[src/rtl/alu_pkg.sv]
// Shared definitions for the execute-stage ALU: function codes, FSM states
// and the operation selector for the iterative multiply/divide unit.
package alu_pkg;

    localparam logic [3:0] ALU_AND  = 4'b0000;
    localparam logic [3:0] ALU_OR   = 4'b0001;
    localparam logic [3:0] ALU_ADD  = 4'b0010;
    localparam logic [3:0] ALU_XOR  = 4'b0011;
    localparam logic [3:0] ALU_SLL  = 4'b0100;
    localparam logic [3:0] ALU_SLTU = 4'b0101;
    localparam logic [3:0] ALU_SUB  = 4'b0110;
    localparam logic [3:0] ALU_SUBU = 4'b0111;
    localparam logic [3:0] ALU_SRL  = 4'b1000;
    localparam logic [3:0] ALU_MUL  = 4'b1001;
    localparam logic [3:0] ALU_SLT  = 4'b1010;
    localparam logic [3:0] ALU_DIV  = 4'b1011;
    localparam logic [3:0] ALU_SRA  = 4'b1100;
    localparam logic [3:0] ALU_REM  = 4'b1101;

    typedef enum logic [1:0] {ST_IDLE, ST_ITER, ST_DONE} state_t;
    typedef enum logic [1:0] {MD_MUL, MD_DIV, MD_REM} md_op_t;

    function automatic logic is_iter_fn(input logic [3:0] fn);
        return (fn == ALU_MUL) || (fn == ALU_DIV) || (fn == ALU_REM);
    endfunction

    function automatic md_op_t md_op_of(input logic [3:0] fn);
        if (fn == ALU_DIV)
            return MD_DIV;
        else if (fn == ALU_REM)
            return MD_REM;
        else
            return MD_MUL;
    endfunction

endpackage

[src/rtl/alu_exec_unit_if.sv]
// Operation-in / result-out handshake bundle of the execute-stage ALU.
interface alu_exec_unit_if #(parameter int WIDTH = 32);
    logic             in_valid;
    logic             in_ready;
    logic [3:0]       alu_fn;
    logic [WIDTH-1:0] src_a;
    logic [WIDTH-1:0] src_b;
    logic             con_beq;
    logic             con_bnq;
    logic             con_blt;
    logic             con_bgt;
    logic             out_valid;
    logic             out_ready;
    logic [WIDTH-1:0] result;
    logic             zero;
    logic             branch_taken;
    logic             busy;

    modport master (
        output in_valid, alu_fn, src_a, src_b, con_beq, con_bnq, con_blt, con_bgt, out_ready,
        input  in_ready, out_valid, result, zero, branch_taken, busy
    );

    modport slave (
        input  in_valid, alu_fn, src_a, src_b, con_beq, con_bnq, con_blt, con_bgt, out_ready,
        output in_ready, out_valid, result, zero, branch_taken, busy
    );
endinterface

[src/rtl/alu_muldiv_iter.sv]
// One-bit-per-cycle shift-add multiplier and restoring divider. done is
// asserted during the last step, with result already holding the final value.
module alu_muldiv_iter
    import alu_pkg::*;
#(
    parameter int WIDTH = 32
) (
    input  logic             clk,
    input  logic             reset,
    input  logic             start,
    input  md_op_t           op,
    input  logic [WIDTH-1:0] a,
    input  logic [WIDTH-1:0] b,
    output logic             done,
    output logic [WIDTH-1:0] result
);
    localparam int CW = $clog2(WIDTH);
    localparam logic [CW-1:0] LAST = CW'(WIDTH - 1);

    logic             running_reg;
    logic [CW-1:0]    count_reg;
    md_op_t           op_reg;
    logic [WIDTH-1:0] a_reg;
    logic             div0_reg, neg_q_reg, neg_r_reg;
    // x: product accumulator / partial remainder; y: multiplicand / quotient; z: multiplier / divisor
    logic [WIDTH-1:0] x_reg, y_reg, z_reg;
    logic [WIDTH-1:0] x_next, y_next, z_next;
    logic [WIDTH:0]   trial, diff;
    logic [WIDTH-1:0] a_mag, b_mag;

    assign a_mag = a[WIDTH-1] ? -a : a;
    assign b_mag = b[WIDTH-1] ? -b : b;
    assign done  = running_reg && (count_reg == LAST);

    always_comb begin
        trial  = {x_reg, y_reg[WIDTH-1]};
        diff   = trial - {1'b0, z_reg};
        x_next = x_reg;
        y_next = y_reg;
        z_next = z_reg;
        if (op_reg == MD_MUL) begin
            x_next = z_reg[0] ? (x_reg + y_reg) : x_reg;
            y_next = y_reg << 1;
            z_next = z_reg >> 1;
        end else begin
            x_next = diff[WIDTH] ? trial[WIDTH-1:0] : diff[WIDTH-1:0];
            y_next = {y_reg[WIDTH-2:0], ~diff[WIDTH]};
        end
    end

    // MIN / -1 needs no special case: the magnitude quotient 2^(WIDTH-1) negates to MIN.
    always_comb begin
        result = '0;
        case (op_reg)
            MD_MUL: result = x_next;
            MD_DIV: result = div0_reg ? '1 : (neg_q_reg ? -y_next : y_next);
            MD_REM: result = div0_reg ? a_reg : (neg_r_reg ? -x_next : x_next);
            default: result = '0;
        endcase
    end

    always_ff @(posedge clk) begin
        if (reset) begin
            running_reg <= 1'b0;
            count_reg   <= '0;
            op_reg      <= MD_MUL;
            a_reg       <= '0;
            div0_reg    <= 1'b0;
            neg_q_reg   <= 1'b0;
            neg_r_reg   <= 1'b0;
            x_reg       <= '0;
            y_reg       <= '0;
            z_reg       <= '0;
        end else if (start) begin
            running_reg <= 1'b1;
            count_reg   <= '0;
            op_reg      <= op;
            a_reg       <= a;
            div0_reg    <= (b == '0);
            neg_q_reg   <= a[WIDTH-1] ^ b[WIDTH-1];
            neg_r_reg   <= a[WIDTH-1];
            x_reg       <= '0;
            y_reg       <= (op == MD_MUL) ? a : a_mag;
            z_reg       <= (op == MD_MUL) ? b : b_mag;
        end else if (running_reg) begin
            x_reg     <= x_next;
            y_reg     <= y_next;
            z_reg     <= z_next;
            count_reg <= count_reg + 1'b1;
            if (done)
                running_reg <= 1'b0;
        end
    end
endmodule

[src/rtl/alu_exec_unit.sv]
// Execute-stage ALU: single-cycle datapath and branch resolution, with
// MUL/DIV/REM handed to the iterative unit while the handshake stalls.
module alu_exec_unit
    import alu_pkg::*;
#(
    parameter int WIDTH = 32
) (
    input  logic            clk,
    input  logic            reset,
    alu_exec_unit_if.slave  io
);
    localparam int SHW = $clog2(WIDTH);

    state_t           state_reg, state_next;
    logic [WIDTH-1:0] result_reg;
    logic             zero_reg, branch_reg;
    logic             accept, start_iter;
    logic [WIDTH-1:0] alu_comb;
    logic             branch_comb, a_eq_b, a_lt_b;
    logic [SHW-1:0]   shamt;
    logic             md_done;
    logic [WIDTH-1:0] md_result;

    assign io.in_ready     = (state_reg == ST_IDLE) || ((state_reg == ST_DONE) && io.out_ready);
    assign io.out_valid    = (state_reg == ST_DONE);
    assign io.busy         = (state_reg == ST_ITER);
    assign io.result       = result_reg;
    assign io.zero         = zero_reg;
    assign io.branch_taken = branch_reg;

    assign accept     = io.in_valid && io.in_ready;
    assign start_iter = accept && is_iter_fn(io.alu_fn);
    assign shamt      = io.src_b[SHW-1:0];

    always_comb begin
        alu_comb = '0;
        case (io.alu_fn)
            ALU_AND:  alu_comb = io.src_a & io.src_b;
            ALU_OR:   alu_comb = io.src_a | io.src_b;
            ALU_ADD:  alu_comb = io.src_a + io.src_b;
            ALU_XOR:  alu_comb = io.src_a ^ io.src_b;
            ALU_SLL:  alu_comb = io.src_a << shamt;
            ALU_SLTU: alu_comb = {{(WIDTH-1){1'b0}}, (io.src_a < io.src_b)};
            ALU_SUB:  alu_comb = io.src_a - io.src_b;
            ALU_SUBU: alu_comb = io.src_a - io.src_b;
            ALU_SRL:  alu_comb = io.src_a >> shamt;
            ALU_SLT:  alu_comb = {{(WIDTH-1){1'b0}}, ($signed(io.src_a) < $signed(io.src_b))};
            ALU_SRA:  alu_comb = $unsigned($signed(io.src_a) >>> shamt);
            default:  alu_comb = '0;
        endcase
    end

    // Only the unsigned-compare subtract resolves branches as unsigned.
    always_comb begin
        a_eq_b      = (io.src_a == io.src_b);
        a_lt_b      = (io.alu_fn == ALU_SUBU) ? (io.src_a < io.src_b)
                                              : ($signed(io.src_a) < $signed(io.src_b));
        branch_comb = (io.con_beq & a_eq_b) | (io.con_bnq & ~a_eq_b) |
                      (io.con_blt & a_lt_b) | (io.con_bgt & ~a_lt_b);
    end

    alu_muldiv_iter #(.WIDTH(WIDTH)) u_muldiv (
        .clk    (clk),
        .reset  (reset),
        .start  (start_iter),
        .op     (md_op_of(io.alu_fn)),
        .a      (io.src_a),
        .b      (io.src_b),
        .done   (md_done),
        .result (md_result)
    );

    always_ff @(posedge clk) begin
        if (reset)
            state_reg <= ST_IDLE;
        else
            state_reg <= state_next;
    end

    always_comb begin
        state_next = state_reg;
        case (state_reg)
            ST_IDLE, ST_DONE: begin
                if (accept)
                    state_next = is_iter_fn(io.alu_fn) ? ST_ITER : ST_DONE;
                else if ((state_reg == ST_DONE) && io.out_ready)
                    state_next = ST_IDLE;
            end
            ST_ITER: if (md_done) state_next = ST_DONE;
            default: state_next = ST_IDLE;
        endcase
    end

    always_ff @(posedge clk) begin
        if (reset) begin
            result_reg <= '0;
            zero_reg   <= 1'b0;
            branch_reg <= 1'b0;
        end else if (accept) begin
            branch_reg <= branch_comb;
            if (!start_iter) begin
                result_reg <= alu_comb;
                zero_reg   <= (alu_comb == '0);
            end
        end else if ((state_reg == ST_ITER) && md_done) begin
            result_reg <= md_result;
            zero_reg   <= (md_result == '0);
        end
    end
endmodule
[src/flat_wrapper.sv]
// flat-port wrapper written by rule: the top's interface ports become plain ports
module alu_exec_unit_flat import alu_pkg::*;
#(
    parameter int WIDTH = 32
)
  (clk, reset, io_in_valid, io_alu_fn, io_src_a, io_src_b, io_con_beq, io_con_bnq, io_con_blt, io_con_bgt, io_out_ready, io_in_ready, io_out_valid, io_result, io_zero, io_branch_taken, io_busy);
  alu_exec_unit_if #(.WIDTH(WIDTH)) io_i ();
  input  logic clk;
  input  logic reset;
  input wire logic [$bits(io_i.in_valid)-1:0] io_in_valid;
  input wire logic [$bits(io_i.alu_fn)-1:0] io_alu_fn;
  input wire logic [$bits(io_i.src_a)-1:0] io_src_a;
  input wire logic [$bits(io_i.src_b)-1:0] io_src_b;
  input wire logic [$bits(io_i.con_beq)-1:0] io_con_beq;
  input wire logic [$bits(io_i.con_bnq)-1:0] io_con_bnq;
  input wire logic [$bits(io_i.con_blt)-1:0] io_con_blt;
  input wire logic [$bits(io_i.con_bgt)-1:0] io_con_bgt;
  input wire logic [$bits(io_i.out_ready)-1:0] io_out_ready;
  output wire logic [$bits(io_i.in_ready)-1:0] io_in_ready;
  output wire logic [$bits(io_i.out_valid)-1:0] io_out_valid;
  output wire logic [$bits(io_i.result)-1:0] io_result;
  output wire logic [$bits(io_i.zero)-1:0] io_zero;
  output wire logic [$bits(io_i.branch_taken)-1:0] io_branch_taken;
  output wire logic [$bits(io_i.busy)-1:0] io_busy;
  assign io_i.in_valid = io_in_valid;
  assign io_i.alu_fn = io_alu_fn;
  assign io_i.src_a = io_src_a;
  assign io_i.src_b = io_src_b;
  assign io_i.con_beq = io_con_beq;
  assign io_i.con_bnq = io_con_bnq;
  assign io_i.con_blt = io_con_blt;
  assign io_i.con_bgt = io_con_bgt;
  assign io_i.out_ready = io_out_ready;
  assign io_in_ready = io_i.in_ready;
  assign io_out_valid = io_i.out_valid;
  assign io_result = io_i.result;
  assign io_zero = io_i.zero;
  assign io_branch_taken = io_i.branch_taken;
  assign io_busy = io_i.busy;
  alu_exec_unit #(.WIDTH(WIDTH)) u_core (.clk(clk), .reset(reset), .io(io_i));
endmodule
[config.mk]
export PLATFORM = asap7
export DESIGN_NAME = alu_exec_unit_flat
export DESIGN_NICKNAME = d
export VERILOG_FILES = /design/src/rtl/alu_pkg.sv /design/src/rtl/alu_exec_unit_if.sv /design/src/rtl/alu_muldiv_iter.sv /design/src/rtl/alu_exec_unit.sv /design/src/flat_wrapper.sv
export SDC_FILE = /design/constraint.sdc
export NUM_CORES = 1
export LEC_CHECK = 0
export ABC_AREA = 1
export BUFFER_PORTS_ARGS = -buffer_cell BUFx4_ASAP7_75t_R
export CORE_ASPECT_RATIO = 1.25
export CORE_UTILIZATION = 35
export CORNER = BC
export CTS_CLUSTER_DIAMETER = 25
export DETAILED_ROUTE_END_ITERATION = 10
export PLACE_DENSITY = 0.53
export SYNTH_ARGS = -nofsm -noshare
export SYNTH_HDL_FRONTEND = slang
export SYNTH_SLANG_ARGS = --single-unit
[constraint.sdc]
# times in ps, capacitances in fF
create_clock -name clk -period 700 [get_ports clk]
set_clock_uncertainty 15 [all_clocks]
set_input_delay 105 -clock clk [delete_from_list [all_inputs] [get_ports clk]]
set_output_delay 105 -clock clk [all_outputs]
set_load 2 [all_outputs]
==> results of run 1 <==
-- synthesized netlist by cell type (15+ instances only) --
master | instances | area (sq um)
BUFx3 | 18 | 1.57
XOR2x2 | 131 | 21.0
OR4x1 | 22 | 2.25
BUFx6f | 15 | 2.19
NAND2x1 | 530 | 46.4
NOR3x1 | 21 | 3.37
AND3x1 | 112 | 9.80
AO22x1 | 31 | 4.07
AND2x2 | 240 | 21.0
OA21x2 | 282 | 28.8
OR2x2 | 24 | 2.10
OAI21x1 | 311 | 36.3
INVx1 | 601 | 26.3
XNOR2x2 | 61 | 9.78
AO221x1 | 35 | 5.10
DFFHQNx1 | 174 | 50.7
AOI211x1 | 17 | 2.97
NOR2x1 | 498 | 43.6
AOI21x1 | 410 | 47.8
OA211x2 | 46 | 5.37
AO21x1 | 438 | 38.3
NAND3x1 | 39 | 6.25
BUFx2 | 224 | 16.3
NAND2x2 | 17 | 2.48
-- layout make-up --
type | instances | area, sq um
Clock buffer | 22 | 6.04
Clock inverter | 10 | 1.15
Fill cell | 6978 | 819
Inverter | 612 | 27.0
Multi-Input combinational cell | 3384 | 354
Sequential cell | 174 | 50.7
Tap cell | 371 | 10.8
Timing Repair Buffer | 158 | 15.8
-- power breakdown --
group	total (uW)	switching [uW]	internal [uW]
registers	455	43.7	411
logic	1450	909	542
clock network	439	184	256
-- metrics by stage --
stage | setup slack (ps) | instances
detailed placement | 118 | 4699
global placement | 121 | 4699
global route | 91.9 | 4731
floorplan | 161 | 4438
finish | 117 | 4731
CTS | 121 | 4731
-- critical path, delay by kind of cell, from the launching register on --
kind | cells | cell delay (ps)
AOI/OAI and AO/OA | 9 | 124
adders and majority gates | 1 | 26
buffers and inverters | 6 | 121
DFF | 1 | 52
and+or+nand+nor | 13 | 222
-- metal layers --
layer,up-vias,part of all wire,global-route usage,wire (microns)
M6,2,0,0,0
M5,2,0.053,0.0467,846
M2,21546,0.33,0.256,5350
M1,14423,-,-,-
M7,-,0.00012,0,2
M4,239,0.053,0.0102,848
M3,1821,0.56,0.307,8950
-- final timing paths --
check	from	endpoint	slack, ps	cells past startpoint
max	u_core.u_muldiv.y_reg[31]	u_core.io.zero	117	29
min	u_core.u_muldiv.a_reg[12]	u_core.u_muldiv.a_reg[12]	26	1
max reg2reg	u_core.u_muldiv.y_reg[31]	u_core.io.zero	117	29
min reg2reg	u_core.u_muldiv.a_reg[12]	u_core.u_muldiv.a_reg[12]	26	1
-- kinds of logic (layout without fill, tap and decap cells) --
kind of cell,Yosys count,in the layout,synth area share
AOI/OAI and AO/OA,1616,1616,0.389
and+or+nand+nor,1556,1556,0.317
adders and majority gates,17,17,0.00589
xor gates and xnor gates,195,195,0.0691
buffers and inverters,880,802,0.108
DFF,174,174,0.112
==> impl_metrics.yaml, run 1 <==
timing:
  hold_viol_final: 0
  maxSlewViolCount: 0
  whs_ps: 26.4
  setup_tns_ps: 0
  setup_viol: 0
  fin_crit_sh: 0.833
  maxSlewHeadroom: 0.143
  tightest_slew_ps: 274
  rsz0062_at_grt: "no"
  max_freq_mhz: 1710
  period_needed_ps: 583
finish:
  diodes: 0
  final_common_cell: "INVx1"
  final_area_sq_um: 465
  fin_nets: 4429
  final_util: 0.362
  drive_gt1_frac: 0.238
  areaGrowthSynthToFinish_pct: 2.64
  layout_common_cells: "597 x INVx1, 529 x NAND2x1, 498 x NOR2x1"
worst_setup_path:
  critPathSlowestCell: "NAND2x2"
  worstPathArrival_ps: 621
  startpoint_type: "flop"
  critical_path_required_ps: 738
  crit_fanout: 21
  criticalPathCategory: "flop to flop"
  endpoint_kind: "flop"
  slowest_delay_ps: 53
power:
  finalPower_uw: 2350
  peakVddDrop_mv: 2.95
  p_leak_uw: 0.315
  powerDensity_nw_per_um2: 5040
global_routing:
  grt_pass1_wl_mm: 22.2
  grt_pass1_vias: 33665
  track_usage: 0.130
  grt_max_degree: 70
  grt_overflow_total: 0
floorplan:
  die_x_microns: 34.2
  dieArea_sq_um: 1440
  chipHeight_microns: 42.2
  core_sq_um: 1280
  start_util: 0.353
  io_pins: 113
  row_count: 148
synth:
  async_reset_ff_frac: 0
  yosysWarnings: 1
  synthFlopType: "DFFHQNx1"
  synth.distinct_cells: 47
  synth_seq_cells: 174
  synth_area_per_cell_sq_um: 0.102
  synthesis.area_sq_um: 453
  netlist_instances: 4438
  syn-num-nets: 4520
  seq_area_frac_synth: 0.112
clock_tree:
  post-cts-setup-buffers: 0
  cts_htree_levels: 4
  numCtsBuffers: 17
  post_cts_resized: 0
  clk_path_buf_depth: 2
  insertion_delay_ps: 66
  cts_sinks: 174
  cts_root_buf: "BUFx8"
  cts_tree: "built"
  clkSlewWorstSetupHoldPaths_ps: 12
  cts_hold_buf: 0
drt:
  dr_total_vias: 38033
  drtIter0Drc: 649
  routed_wl_mm: 16.0
  ant_nets: 0
  wire_per_inst_microns: 3.38
  first_pass_iters: 8
  via_per_inst: 8.04
  drc: 0
worst_hold_path:
  holdCritPathClass: "flop to flop"
placement:
  portBuffers: 112
  gp_congestion: 0.685
  dp_hpwl_mm: 13.7
  dpl_cell_area_sq_um: 458
outcome:
  status: "finished clean"
run:
  cap_violations: 0
No activity file was read; power rests on OpenSTA's default activity.
==> run 2, diff against run 1 <==
clock period = 600 ps   (was 700 ps; I/O delays follow)
==> impl_metrics.yaml, run 2 (synthesized netlist as in run 1, its figures left out) <==
drt:
  drtIter0Drc: 632
  ant_nets: 0
  wl_m4_microns: 869
  dr_total_vias: 38570
  first_pass_iters: 6
  via_per_inst: 8.11
  route.m3.wl_mm: 8.90
  drc: 0
  routed_wl_mm: 16.0
  wire_per_inst_microns: 3.36
  wl_m2_mm: 5.35
timing:
  fin_ws_ps: 47.9
  fin_crit_sh: 0.920
  maxSlewHeadroom: 0.318
  maxSlewViolCount: 0
  rsz0062_at_grt: "no"
  hold_viol_final: 0
  setup_tns_ps: 0
  setup_viol: 0
  max_freq_mhz: 1810
  tightest_slew_ps: 218
  period_needed_ps: 552
floorplan:
  dieArea_sq_um: 1440
  chipHeight_microns: 42.2
  row_count: 148
  core_sq_um: 1280
  io_pins: 113
  start_util: 0.353
  die_x_microns: 34.2
global_routing:
  grt_pass1_vias: 34454
  grt_pass1_wl_mm: 22.2
  grt_max_degree: 61
  track_usage: 0.130
  grt_overflow_total: 0
power:
  peakVddDrop_mv: 2.68
  finalPower_uw: 2760
  p_leak_uw: 0.318
  powerDensity_nw_per_um2: 5890
clock_tree:
  clk_path_buf_depth: 2
  post_cts_resized: 0
  post-cts-setup-buffers: 0
  cts_tree: "built"
  cts_root_buf: "BUFx8"
  cts_htree_levels: 4
  cts_sinks: 174
  clkSlewWorstSetupHoldPaths_ps: 15
  insertion_delay_ps: 67
  numCtsBuffers: 17
  cts_hold_buf: 0
placement:
  dpl_cell_area_sq_um: 461
  portBuffers: 112
  gp_congestion: 0.685
  place_ws_ps: 59.0
  dp_hpwl_mm: 13.7
  place_inst: 4726
finish:
  final_common_cell: "INVx1"
  fin_nets: 4456
  final_area_sq_um: 469
  diodes: 0
  final_cells: 4757
  areaGrowthSynthToFinish_pct: 3.48
  layout_common_cells: "597 x INVx1, 529 x NAND2x1, 498 x NOR2x1"
  drive_gt1_frac: 0.243
worst_hold_path:
  holdCritPathClass: "flop to flop"
worst_setup_path:
  crit_fanout: 19
  startpoint_type: "flop"
  criticalPathCategory: "flop to flop"
  critPathSlowestCell: "DFFHQNx1"
  critical_path_required_ps: 637
  slowest_delay_ps: 46
  endpoint_kind: "flop"
  worstPathArrival_ps: 589
run:
  cap_violations: 0
outcome:
  status: "finished clean"
run 2: cell count changes in the layout (fill, tap and decap cells not counted), moves of 2 or more:
cell | previous run | this run
CKINVDCx5p33 | 1 | 4
CKINVDCx6p67 | 0 | 2
INVx5 | 3 | 1
INVx3 | 5 | 3
BUFx3 | 40 | 65
BUFx6f | 6 | 8
run 2: report_power, final:
part           internal, uW  switching [uW]  leakage (uW)
clock                   310             225       0.00707
sequential              480            47.0        0.0285
combinational           639            1060         0.283
total                  1430            1330         0.318
run 2: per-stage QoR:
stage,util,hold WS (ps)
final,0.365,25.9
after global routing,0.365,26.9
after CTS,0.365,25.9
after detailed placement,0.359,25.1
after global placement,0.359,25.4
after floorplan,-,24.0
run 2: cell type report:
class,instances,area [sq um]
Clock buffer,21,6.17
Fill cell,6892,815
Inverter,612,27.0
Multi-Input combinational cell,3384,354
Sequential cell,174,50.7
Timing Repair Buffer,185,18.3
Clock inverter,10,2.35
Tap cell,371,10.8
run 2: path summary, 6_finish.rpt:
path,cells past startpoint,from,slack (ps),end
setup / recovery,28,u_core.u_muldiv.z_reg[1],48,u_core.io.zero
hold reg to reg,1,u_core.u_muldiv.a_reg[12],26,u_core.u_muldiv.a_reg[12]
hold / removal,1,u_core.u_muldiv.a_reg[12],26,u_core.u_muldiv.a_reg[12]
setup reg to reg,28,u_core.u_muldiv.z_reg[1],48,u_core.io.zero
run 2: critical path, delay by kind of cell (launching register included):
family | cells | cell delay (ps)
AND/OR/NAND/NOR | 13 | 190
AO/OA/AOI/OAI | 10 | 142
buffers and inverters | 4 | 96
flip-flops | 1 | 46
adder cells (fa/ha/maj) | 1 | 30
run 2: layer usage:
layer | share of wire | GRT usage
M2 | 0.33 | 0.254
M3 | 0.56 | 0.305
M4 | 0.054 | 0.0130
M5 | 0.052 | 0.0457
M6 | 0 | 0.0000867
M7 | 0.0019 | 0.00213
==> run 3, diff against run 2 <==
ABC_CLOCK_PERIOD_IN_PS = 600   (was unset)
CORE_MARGIN = 2   (was unset)
SYNTH_HIERARCHICAL = 1   (was unset)
SYNTH_MINIMUM_KEEP_SIZE = 0   (was unset)
==> impl_metrics.yaml, run 3 <==
outcome:
  status: "finished clean"
synth:
  async_reset_ff_frac: 0
  synth_seq_cells: 174
  yosysWarnings: 34
  yosys-top-cells-area: "AOI21x1 14%, OAI21x1 12%, NAND2x1 11%"
  synth.distinct_cells: 44
  synthTopCellsByCount: "621 x INVx1, 619 x NAND2x1, 591 x AOI21x1"
  synth.most_common_cell: "INVx1"
  synth_area_per_cell_sq_um: 0.104
  seq_area_frac_synth: 0.0998
  synthesis.area_sq_um: 508
  yosysTopAreaCell: "AOI21x1"
  synthFlopType: "DFFHQNx1"
  yosysTopAreaCellShare: 0.136
  syn-num-nets: 4983
  netlist_instances: 4902
finish:
  multi_input_area_sq_um: 402
  diodes: 0
  fin_nets: 4905
  final_common_cell: "NAND2x1"
  final_area_sq_um: 522
  seqCellArea_sq_um: 50.7
  drive_gt1_frac: 0.224
  final_cells: 5230
  fill_cells: 7600
  areaGrowthSynthToFinish_pct: 2.76
  layout_common_cells: "619 x NAND2x1, 617 x INVx1, 591 x AOI21x1"
  final_util: 0.362
drt:
  wire_per_inst_microns: 3.59
  first_pass_iters: 4
  dr_total_vias: 43348
  via_per_inst: 8.29
  drtIter0Drc: 526
  routed_wl_mm: 18.8
  drc: 0
  ant_nets: 0
worst_setup_path:
  critPathSlowestCell: "DFFHQNx1"
  endpoint_kind: "flop"
  startpoint_type: "flop"
  slowest_delay_ps: 38
  crit_fanout: 17
  rr_worst_depth: 30
  worstPathArrival_ps: 623
  cp_common_cell: "NOR2x1"
  critical_path_required_ps: 640
  criticalPathCategory: "flop to flop"
timing:
  setup_tns_ps: 0
  maxSlewHeadroom: 0.116
  maxSlewViolCount: 0
  tightest_slew_ps: 283
  rsz0062_at_grt: "no"
  fin_crit_sh: 0.971
  max_freq_mhz: 1720
  period_needed_ps: 583
  hold_viol_final: 0
  setup_viol: 0
  whs_ps: 20.7
placement:
  gp_congestion: 0.662
  dp_hpwl_mm: 16.0
  portBuffers: 112
  dpl_cell_area_sq_um: 513
  place_inst: 5198
clock_tree:
  clk_path_buf_depth: 2
  cts_htree_levels: 4
  cts_root_buf: "BUFx8"
  insertion_delay_ps: 72
  post-cts-setup-buffers: 0
  cts_sinks: 174
  cts_tree: "built"
  numCtsBuffers: 17
  post_cts_resized: 0
  cts_hold_buf: 0
  clkSlewWorstSetupHoldPaths_ps: 14
power:
  switchingPower_uw: 1460
  powerDensity_nw_per_um2: 5730
  pwr-share-comb: 0.623
  p_int_uw: 1530
  seq_power_share: 0.174
  peakVddDrop_mv: 3.39
  p_leak_uw: 0.346
  pwr-share-clk: 0.203
  swShare: 0.487
global_routing:
  grt_pass1_wl_mm: 25.6
  grt_overflow_total: 0
  track_usage: 0.123
  grt_max_degree: 83
  grt_pass1_vias: 37325
run:
  cap_violations: 0
floorplan:
  chipHeight_microns: 46.6
  core_sq_um: 1440
  start_util: 0.353
  dieArea_sq_um: 1780
  row_count: 157
  io_pins: 113
  die_x_microns: 38.1
worst_hold_path:
  holdCritPathClass: "primary input to flop"
  worstHoldPathCells: 3
-- run 3: changes by cell type in the layout (fill, tap and decap cells not counted), moves of 30 or more --
cell and delta:
AND2x2 -44, AND3x1 -30, AO21x1 -83, AOI21x1 +181, INVx2 +32, NAND2x1 +90, NOR2x1 +42, OAI21x1 +221
-- run 3: through the flow --
stage | power, uW | setup slack (ps)
6_report | 2990 | 17.2
5_1_grt | 3060 | 4.60
2_1_floorplan | 2090 | 7.80
3_3_place_gp | 2370 | 28.3
3_5_place_dp | 2370 | 25.5
4_1_cts | 2980 | 19.4
-- run 3: cell type report --
| cell class | count | area share |
|---|---|---|
| clock buffers | 24 | 0.0143 |
| clock inverters | 8 | 0.00363 |
| inverters | 667 | 0.0574 |
| multi-input cells | 3777 | 0.770 |
| flip-flops and latches | 174 | 0.0971 |
| well taps | 393 | 0.0219 |
| repair buffers | 187 | 0.0357 |
-- run 3: power by group through the flow --
stage	clock, uW	sequential (uW)	combinational, uW
2_1_floorplan	0	514	1580
3_5_place_dp	0	533	1840
5_1_grt	629	521	1910
6_report	609	520	1860
4_1_cts	615	519	1840
3_3_place_gp	0	532	1840
-- run 3: worst paths after layout --
| kind | slack (ps) | to | start |
|---|---|---|---|
| min reg2reg | 30 | u_core/u_muldiv/a_reg[21] | u_core/u_muldiv/a_reg[21] |
| max | 17 | u_core/io.zero | u_core/u_muldiv/y_reg[31] |
| max reg2reg | 17 | u_core/io.zero | u_core/u_muldiv/y_reg[31] |
| min | 21 | u_core/io.branch_taken | io_con_blt |
-- run 3: layer usage --
layer | vias to the layer above | GRT usage | wire [microns]
M5 | 0 | 0.0385 | 890
M1 | 15912 | - | -
M2 | 24618 | 0.256 | 6690
M3 | 2523 | 0.272 | 9760
M6 | 0 | 0 | 0
M4 | 295 | 0.0257 | 1440
M7 | - | 0 | 0
-- run 3: critical path: cells and delay by family (launching register included) --
kind	cells	cell delay [ps]
compound gates	8	99
fa+ha+maj	1	23
buf+inv	5	108
flops	1	38
simple gates	16	273
-- run 3: cells by family after synthesis --
kind of cell,share of synthesized area
AOI/OAI and AO/OA,0.408
buffers and inverters,0.109
xor gates and xnor gates,0.0706
and+or+nand+nor,0.305
adders and majority gates,0.00717
DFF,0.0998
